==> config.mk <==
export PLATFORM = ihp-sg13g2
export DESIGN_NAME = cbrt_arbiter
export DESIGN_NICKNAME = d
export VERILOG_FILES = /design/src/rtl/cbrt_arbiter_pkg.sv /design/src/rtl/cbrt_arbiter_rr_pick.sv /design/src/rtl/cbrt_arbiter.sv
export SDC_FILE = /design/constraint.sdc
export NUM_CORES = 1
export LEC_CHECK = 0
export ABC_CLOCK_PERIOD_IN_PS = 2750
export BUFFER_PORTS_ARGS = -buffer_cell sg13g2_buf_2
export CELL_PAD_IN_SITES_DETAIL_PLACEMENT = 0
export CELL_PAD_IN_SITES_GLOBAL_PLACEMENT = 2
export CORE_MARGIN = 20
export CORE_UTILIZATION = 36
export DETAILED_ROUTE_END_ITERATION = 12
export PLACE_DENSITY = 0.95
export SYNTH_ARGS = -nofsm -noshare
export SYNTH_HDL_FRONTEND = slang
export SYNTH_HIERARCHICAL = 1
export SYNTH_SLANG_ARGS = --single-unit
==> constraint.sdc <==
create_clock -name clk -period 2.75 [get_ports clk]
set_clock_uncertainty 0.15 [all_clocks]
set_input_delay 0 -clock clk [delete_from_list [all_inputs] [get_ports clk]]
set_output_delay 0 -clock clk [all_outputs]
set_load 0.01 [all_outputs]
==> src/rtl/cbrt_arbiter_pkg.sv <==
// Shared state encoding and parameter defaults for the cube-root request arbiter.
package cbrt_arbiter_pkg;

  localparam int unsigned NReqDefault    = 4;
  localparam int unsigned TimeoutDefault = 1023;

  typedef enum logic [1:0] {
    StIdle,
    StLaunch,
    StWait,
    StResp
  } state_e;

endpackage

==> src/rtl/cbrt_arbiter_rr_pick.sv <==
// Round-robin search: first set request bit at or after ptr, wrapping modulo N_REQ.
module cbrt_arbiter_rr_pick
  import cbrt_arbiter_pkg::*;
#(
  parameter int unsigned N_REQ = NReqDefault,
  parameter int unsigned IdxW  = $clog2(N_REQ)
) (
  input  logic [N_REQ-1:0] req,
  input  logic [IdxW-1:0]  ptr,
  output logic             grant_valid,
  output logic [IdxW-1:0]  grant_idx
);

  logic [IdxW-1:0] cand;

  always_comb begin
    grant_valid = 1'b0;
    grant_idx   = '0;
    cand        = '0;
    for (int unsigned k = 0; k < N_REQ; k++) begin
      cand = IdxW'((32'(ptr) + k) % N_REQ);
      if (!grant_valid && req[cand]) begin
        grant_valid = 1'b1;
        grant_idx   = cand;
      end
    end
  end

endmodule

==> src/rtl/cbrt_arbiter.sv <==
// Round-robin arbiter sharing one external cube-root core among N_REQ requesters,
// with a busy-cycle timeout that aborts a stuck core operation.
module cbrt_arbiter
  import cbrt_arbiter_pkg::*;
#(
  parameter int unsigned N_REQ   = NReqDefault,
  parameter int unsigned TIMEOUT = TimeoutDefault
) (
  input  logic               clk,
  input  logic               rst,
  input  logic [N_REQ-1:0]   req_valid,
  input  logic [8*N_REQ-1:0] req_x,
  output logic [N_REQ-1:0]   req_ready,
  output logic [N_REQ-1:0]   resp_valid,
  output logic [2:0]         resp_result,
  output logic               resp_err,
  output logic [7:0]         core_x,
  output logic               core_start,
  input  logic               core_busy,
  input  logic [2:0]         core_result,
  output logic               err_sticky
);

  localparam int unsigned     IdxW   = $clog2(N_REQ);
  localparam int unsigned     CntW   = $clog2(TIMEOUT + 1);
  localparam logic [CntW-1:0] CntMax = CntW'(TIMEOUT);

  state_e          state_q, state_d;
  logic [IdxW-1:0] rr_ptr_q, rr_ptr_d;
  logic [IdxW-1:0] id_q, id_d;
  logic [7:0]      x_q, x_d;
  logic [2:0]      res_q, res_d;
  logic            err_q, err_d;
  logic            sticky_q, sticky_d;
  logic [CntW-1:0] cnt_q, cnt_d;

  logic            grant_valid;
  logic [IdxW-1:0] grant_idx;

  cbrt_arbiter_rr_pick #(
    .N_REQ(N_REQ),
    .IdxW (IdxW)
  ) u_rr_pick (
    .req        (req_valid),
    .ptr        (rr_ptr_q),
    .grant_valid(grant_valid),
    .grant_idx  (grant_idx)
  );

  always_comb begin
    state_d     = state_q;
    rr_ptr_d    = rr_ptr_q;
    id_d        = id_q;
    x_d         = x_q;
    res_d       = res_q;
    err_d       = err_q;
    sticky_d    = sticky_q;
    cnt_d       = cnt_q;
    req_ready   = '0;
    resp_valid  = '0;
    resp_result = '0;
    resp_err    = 1'b0;
    core_x      = '0;
    core_start  = 1'b0;

    unique case (state_q)
      StIdle: begin
        // Gate with rst so req_ready stays low while reset is held.
        if (rst && grant_valid) begin
          req_ready[grant_idx] = 1'b1;
          x_d                  = req_x[{grant_idx, 3'b000} +: 8];
          id_d                 = grant_idx;
          state_d              = StLaunch;
        end
      end
      StLaunch: begin
        core_start = 1'b1;
        core_x     = x_q;
        cnt_d      = '0;
        state_d    = StWait;
      end
      StWait: begin
        core_x = x_q;
        if (!core_busy) begin
          res_d   = core_result;
          state_d = StResp;
        end else begin
          cnt_d = cnt_q + 1'b1;
          if (cnt_d == CntMax) begin
            res_d    = '0;
            err_d    = 1'b1;
            sticky_d = 1'b1;
            state_d  = StResp;
          end
        end
      end
      StResp: begin
        resp_valid[id_q] = 1'b1;
        resp_result      = res_q;
        resp_err         = err_q;
        // Served requester drops to lowest priority for the next search.
        rr_ptr_d         = (id_q == IdxW'(N_REQ - 1)) ? '0 : id_q + 1'b1;
        err_d            = 1'b0;
        state_d          = StIdle;
      end
      default: state_d = StIdle;
    endcase
  end

  assign err_sticky = sticky_q;

  always_ff @(posedge clk or negedge rst) begin
    if (!rst) begin
      state_q  <= StIdle;
      rr_ptr_q <= '0;
      id_q     <= '0;
      x_q      <= '0;
      res_q    <= '0;
      err_q    <= 1'b0;
      sticky_q <= 1'b0;
      cnt_q    <= '0;
    end else begin
      state_q  <= state_d;
      rr_ptr_q <= rr_ptr_d;
      id_q     <= id_d;
      x_q      <= x_d;
      res_q    <= res_d;
      err_q    <= err_d;
      sticky_q <= sticky_d;
      cnt_q    <= cnt_d;
    end
  end

endmodule

==> metrics, run 1 <==
status=complete, no violations; Setup Buffers After CTS=0; area grow syn2layout=32.7%; largest net degree at the start of global routing=9; sequential share of the synthesized area=approximately 44%; WP data required=between 2 and 3 ns; WL/cell=26.6 um; Vias/cell=between 5 and 6; routed wl Metal4=between 100 and 150 um; Setup TNS=0 ns; Switch Pwr=0.000451 W; worst hold path class=in -> reg; Antenna diodes=0; drt total wl=around 7600 um; Arr. time, crit path=approximately 2 ns; CTS resizes=0; Pint=approximately 0.0012 W; worst-skew pair later-pin latency=approximately 0.23 ns; crit path capture type=flip-flop; Pre-antenna DRT Iters=4; Well Taps=0; gr ovfl total=0; Antenna Nets Post-Route=0; clock power share=around 14%; fin nets=~330; RSZ-0062 raised after global routing=no; CTS tree=built; vias post-DR=roughly 1700; hpwl dp=5710 um; Yosys reg bits=29; Max Cap Violations=0; GRT Resource Usage Total=under 10%; crit path launch type=flip-flop; Die Width=between 100 and 150 um; CTS sink cnt=29; Yosys top cell area share=between 40% and 50%; overall power=0.00169 W; final-report max-slew violation count=0; share of layout cells above drive strength 1=roughly a quarter; vias in the first global route=1757; worst hold slack=between 0.05 and 0.06 ns; Yosys Warn Count=4; P_leak=slightly below 300 nW; core footprint=8530 um2; Top Metal Used=Metal4; Fin. Hold Viols=0; sw frac=about a quarter; Initial Util=between 30% and 40%; ys flop type=dfrbpq_1; Remaining DRCs=0; final worst path period need=approximately 2.1 ns; clk root buf=buf_4; dominant cell by count in the synthesized netlist=dfrbpq_1; peak supply drop=between 1500 and 2000 uV; Power Density=397 nW/um2; Die Height=between 100 and 150 um; WL Metal2=4350 um; Area contributors post-synth=dfrbpq_1 44%, mux4_1 9.5%, mux2_1 6.2%, and2_1 5.6%, o21ai_1 4.8%; first-pass GRT wire length=11400 um; Metal3 wire length=approximately 3100 um; Fmax=0.476 GHz; clk slew on worst S/H paths=0.04 ns; initial antenna violation count=0; Syn Inst Count=between 150 and 200; Setup CP Type=reg -> reg; initial detailed-routing violation count=between 80 and 90; Longest Clk Path Bufs=2; row count=24; Synth Net Count=227; TritonCTS Buffers=9; depth of the CTS H-tree=3; synth unique cells=26; cell taking the most area after synthesis=dfrbpq_1; Reg power frac=49.2%; Tcrit/Tclk final=76.4%; Final Setup Violations=0; mean post-synth cell area=roughly 17 um2; max_slew headroom=approximately 73%; mapped cell area=between 3000 and 4000 um2; die area=about 18000 um2; Crit Path Max Fanout=6; io pins=between 60 and 70; Final Wtd Congestion=between 0.5 and 0.6; pins over their fanout limit=0; synth cell count leaders=29 x dfrbpq_1, 20 x and2_1, 17 x o21ai_1, 13 x nand2_1; Worst Tran Pin Value=0.679 ns; IO buf count=63; combinational power share=37.0%
-- layer usage --
| layer | vias up | track usage [%] |
|---|---|---|
| Metal2 | 781 | 15.6 |
| Metal5 | - | 0 |
| Metal3 | 24 | 8.57 |
| Metal1 | 884 | - |
| Metal4 | 0 | 0 |
-- timing repair --
item / in CTS / in global routing
endpoints found under the hold margin: 19 / 0
hold buffers: 21 / 0
endpoints found under the setup margin: 0 / 0
-- power groups by stage --
stage                     Clock, W  Sequential, W  Combinational [W]
after CTS                 0.000240       0.000836           0.000633
after global routing      0.000257       0.000845           0.000686
after detailed placement         0       0.000841           0.000569
after floorplan                  0       0.000810           0.000423
after global placement           0       0.000838           0.000555
final                     0.000233       0.000834           0.000627
-- cell families after synthesis --
kind of cell / after synthesis / synth area share, %
compound gates: 32 / 9.88
flops: 29 / 44.2
buf+inv: 18 / 4.97
xor+xnor: 1 / 0.451
simple gates: 86 / 24.8
mux: 19 / 15.7
-- state kept, by name, indices dropped and copies added, names as in the netlist --
name        flops
cnt_q          10
err_q           1
err_sticky      1
id_q            2
res_q           3
rr_ptr_q        2
state_q         2
x_q             8
-- through the flow --
| step | util, % | setup slack (ns) | std cells | area [um2] |
|---|---|---|---|---|
| after global placement | 44.2 | 1.09 | 253 | 3780 |
| after global routing | 50.0 | 0.565 | 286 | 4270 |
| final | 50.0 | 0.650 | 286 | 4270 |
| after detailed placement | 44.2 | 1.04 | 253 | 3780 |
| after CTS | 50.0 | 0.662 | 286 | 4270 |
| after floorplan | - | 1.25 | 185 | 3220 |
-- worst paths after layout --
path	endpoint	slack, ns	from	cells past startpoint
worst max-delay path	x_q[2]	0.65	rr_ptr_q[1]	6
worst min-delay path	id_q[0]	0.05	req_valid[1]	5
worst max register to register	x_q[2]	0.65	rr_ptr_q[1]	6
worst min register to register	err_sticky	0.14	err_sticky	1
max in group asynchronous	cnt_q[0]	1.46	rst	5
min in group asynchronous	x_q[6]	0.23	rst	2
-- placed cells by master, fill, tap and decap left out --
master,Yosys,final
nor3_1,11,11
buf_4,1,9
mux4_1,8,8
o21ai_1,17,17
a21o_1,6,6
dfrbpq_1,29,29
nor2_1,9,9
and2_1,20,20
dlygate4sd3_1,0,21
xnor2_1,1,1
nand4_1,3,3
and4_1,1,1
nand2_1,13,13
buf_1,1,13
mux2_1,11,11
buf_2,4,63
or3_1,2,2
nor2b_1,4,4
a21oi_1,8,8
and3_1,1,1
or4_1,2,2
nand3_1,8,8
a221oi_1,1,1
nand2b_1,10,10
inv_1,10,13
nor4_2,2,2
-- area by class of cell --
cell class	instances	area, um2
clock buffer	9	131
clock inverter	3	16.3
fill	485	4270
inverter	10	54.4
multi-input combinational	138	1630
sequential	29	1420
timing repair buffer	97	1010
-- critical path: stages (launching register included) --
cell	delay, ns
dfrbpq_1	0.23
mux2_1	0.18
a221oi_1	0.45
buf_1	0.28
mux4_1	0.17
dlygate4sd3_1	0.39
mux2_1	0.13
Power figures use the tool's default switching activity.
==> run 2: changes to the inputs <==
Settings changed: ABC_AREA set to 1, ABC_CLOCK_PERIOD_IN_PS 2750 to 1900, CORE_UTILIZATION 36 to 28, PLACE_DENSITY 0.95 to 0.9.
Clock period 2.75 ns to 1.9 ns, I/O delays scaled along.
==> run 2 against run 1 <==
- critical path depth grew 7
- flip-flop and latch count is the same
- global-route usage shrank 0.32 points
- highest routed layer unchanged
- area after synthesis grew 5.9%
- sequential power grew 44%
- worst setup slack lost 0.44 ns
- sequential share of layout area shrank 4.1 points
- final area grew 14%
- power grew 71%
- via count grew 23%
==> metrics, run 2 <==
status=complete, no violations; gr ovfl total=0; die area=around 23000 um2; Syn Inst Count=266; Final Wtd Congestion=0.578; most frequent cells in the layout=76 x nand2_1, 63 x buf_2, 40 x dlygate4sd3_1; synth unique cells=24; CTS sink cnt=29; setup ws final=between 0.2 and 0.25 ns; post-synthesis mux area share=0%; drt total wl=8760 um; first-pass GRT wire length=between 10000 and 15000 um; WL/cell=22.0 um; Worst Tran Pin Value=0.317 ns; Final Setup Violations=0; Pre-antenna DRT Iters=4; Arr. time, crit path=around 1.6 ns; Longest Clk Path Bufs=2; max reg flops=10; Most Frequent Cell on Critical Path=buf_1; fin nets=439; pins over their fanout limit=0; Fmax=0.593 GHz; synth cell count leaders=76 x nand2_1, 36 x inv_1, 29 x dfrbpq_1, 27 x nor2_1, 16 x o21ai_1; clk slew on worst S/H paths=0.04 ns; crit path capture type=flip-flop; Area contributors post-synth=dfrbpq_1 42%, nand2_1 16%, inv_1 5.8%, nor2_1 5.8%, o21ai_1 4.3%; Antenna diodes=0; Setup TNS=0 ns; Worst path max stage delay=~0.25 ns; Max Cap Violations=0; max_slew headroom=87.3%; final-report max-slew violation count=0; IO buf count=63; Crit Path Max Fanout=8; area grow syn2layout=42.8%; Synth Net Count=308; Place WS=0.132 ns; Tcrit/Tclk final=about nine tenths; Yosys top cell area share=about two fifths; largest family of logic cells by synthesized area=simple AND/OR/NAND/NOR gates; peak supply drop=approximately 14000 uV; clk root buf=buf_4; TritonCTS Buffers=9; row count=28; WP data required=about 1.9 ns; most common cell after layout, fill and taps aside=nand2_1; Power Density=~600 nW/um2; simple-gate area share of the yosys netlist=approximately two fifths; Biggest register=cnt_q; Die Height=approximately 150 um; vias in the first global route=approximately 2200; Yosys reg bits=29; initial detailed-routing violation count=90; Vias/cell=5.24; Antenna Nets Post-Route=0; mapped cell area=roughly 3400 um2; vias post-DR=about 2100; Die Width=between 150 and 200 um; Well Taps=0; top flop regs=cnt_q x10, x_q x8, res_q x3; share of layout cells above drive strength 1=between 20% and 30%; initial antenna violation count=0; sequential share of the synthesized area=a little over two fifths; crit path cell chain=buf_1 -> xor2_1 -> nand2_1 -> nand2_2 -> nor2_2 -> nand2_1 -> nand3_1 -> buf_1 -> nor2b_1 -> buf_1 -> a22oi_1 -> and3_1 -> a21oi_1; Remaining DRCs=0; CTS tree=built; Fin. Hold Viols=0; GRT Resource Usage Total=under 10%; Initial Util=around 29%; xor and xnor fraction of the mapped netlist area=under 10%; crit path launch type=flip-flop; P_leak=between 400 and 500 nW; largest net degree at the start of global routing=9; worst-skew pair later-pin latency=around 0.22 ns; buffers and inverters on the worst path=3; dominant cell by count in the synthesized netlist=nand2_1; cell taking the most area after synthesis=dfrbpq_1; mean post-synth cell area=around 13 um2; hpwl dp=6340 um; final worst path period need=1.69 ns; Yosys Warn Count=4; RSZ-0062 raised after global routing=no; slowest CP cell=dfrbpq_2; depth of the CTS H-tree=3; worst hold path class=reg -> reg; Compound-Gate Fraction of Synth Area=roughly 8.5%; ys flop type=dfrbpq_1; Setup CP Type=reg -> reg; core footprint=between 10000 and 15000 um2; io pins=64; CP top delay family=simple AND/OR/NAND/NOR gates
-- run 2: cell count changes after synthesis, sizes merged, moves of 5 or more --
cell    before  now
nand2       13   88
nor3        11    5
inv         10   37
a21o         6    0
nand2b      10    5
buf          8    3
nand3        8   13
mux4         8    0
and2        20    0
nand4        3   13
nor2         9   33
mux2        11    0
-- run 2: timing repair --
| item | CTS | global route |
|---|---|---|
| hold buffers | 40 | 0 |
| resized for setup | 0 | 1 |
| endpoints found under the hold margin | 20 | 0 |
| endpoints found under the setup margin | 0 | 8 |
| setup buffers | 0 | 2 |
-- run 2: where the power goes --
group	switching [W]	internal, W
Sequential	0.0000810	0.00112
Combinational	0.000812	0.000555
Clock	0.000147	0.000177
-- run 2: per-layer routing --
layer,vias to the layer above,routed length [um],global-route usage (%)
Metal5,-,0,0
Metal4,0,257,0.332
Metal3,34,3980,8.82
Metal2,910,4520,13.4
Metal1,1140,-,-
-- run 2: worst paths after layout --
| kind | startpoint | endpoint | slack [ns] | cells after the start |
|---|---|---|---|---|
| worst max-delay path | rr_ptr_q[0] | x_q[5] | 0.21 | 13 |
| worst min-delay path | res_q[0] | res_q[0] | 0.15 | 2 |
| worst max register to register | rr_ptr_q[0] | x_q[5] | 0.21 | 13 |
| worst min register to register | res_q[0] | res_q[0] | 0.15 | 2 |
| max in group asynchronous | rst | x_q[1] | 0.89 | 4 |
| min in group asynchronous | rst | cnt_q[7] | 0.23 | 2 |
-- run 2: logic make-up (layout without fill, tap and decap cells) --
| kind of cell | Yosys count | in the layout |
|---|---|---|
| xor+xnor | 3 | 3 |
| flops | 29 | 29 |
| simple gates | 165 | 165 |
| buf+inv | 40 | 172 |
| compound gates | 29 | 29 |
-- run 2: final cells by class --
| type | instances | area (um2) |
|---|---|---|
| Multi-Input combinational cell | 197 | 1710 |
| Fill cell | 746 | 6770 |
| Clock buffer | 9 | 131 |
| Timing Repair Buffer | 123 | 1370 |
| Sequential cell | 29 | 1420 |
| Inverter | 37 | 214 |
| Clock inverter | 3 | 16.3 |
-- run 2: worst reg2reg max path, stage by stage (launching register included) --
cell and delay [ns]:
dfrbpq_2 0.25, buf_1 0.12, xor2_1 0.13, nand2_1 0.08, nand2_2 0.04, nor2_2 0.03, nand2_1 0.04, nand3_1 0.13
buf_1 0.12, nor2b_1 0.07, buf_1 0.14, a22oi_1 0.10, and3_1 0.14, a21oi_1 0.03
-- run 2: through the flow --
step,power (W),cells,utilization [%],instance area (um2),hold WS (ns)
floorplan,0.00212,266,-,3410,-0.0530
global placement,0.00249,344,34.8,4050,0.0254
detailed placement,0.00251,344,34.8,4050,0.0242
CTS,0.00290,396,41.7,4850,0.144
global route,0.00313,398,41.8,4860,0.167
finish,0.00289,398,41.8,4860,0.146
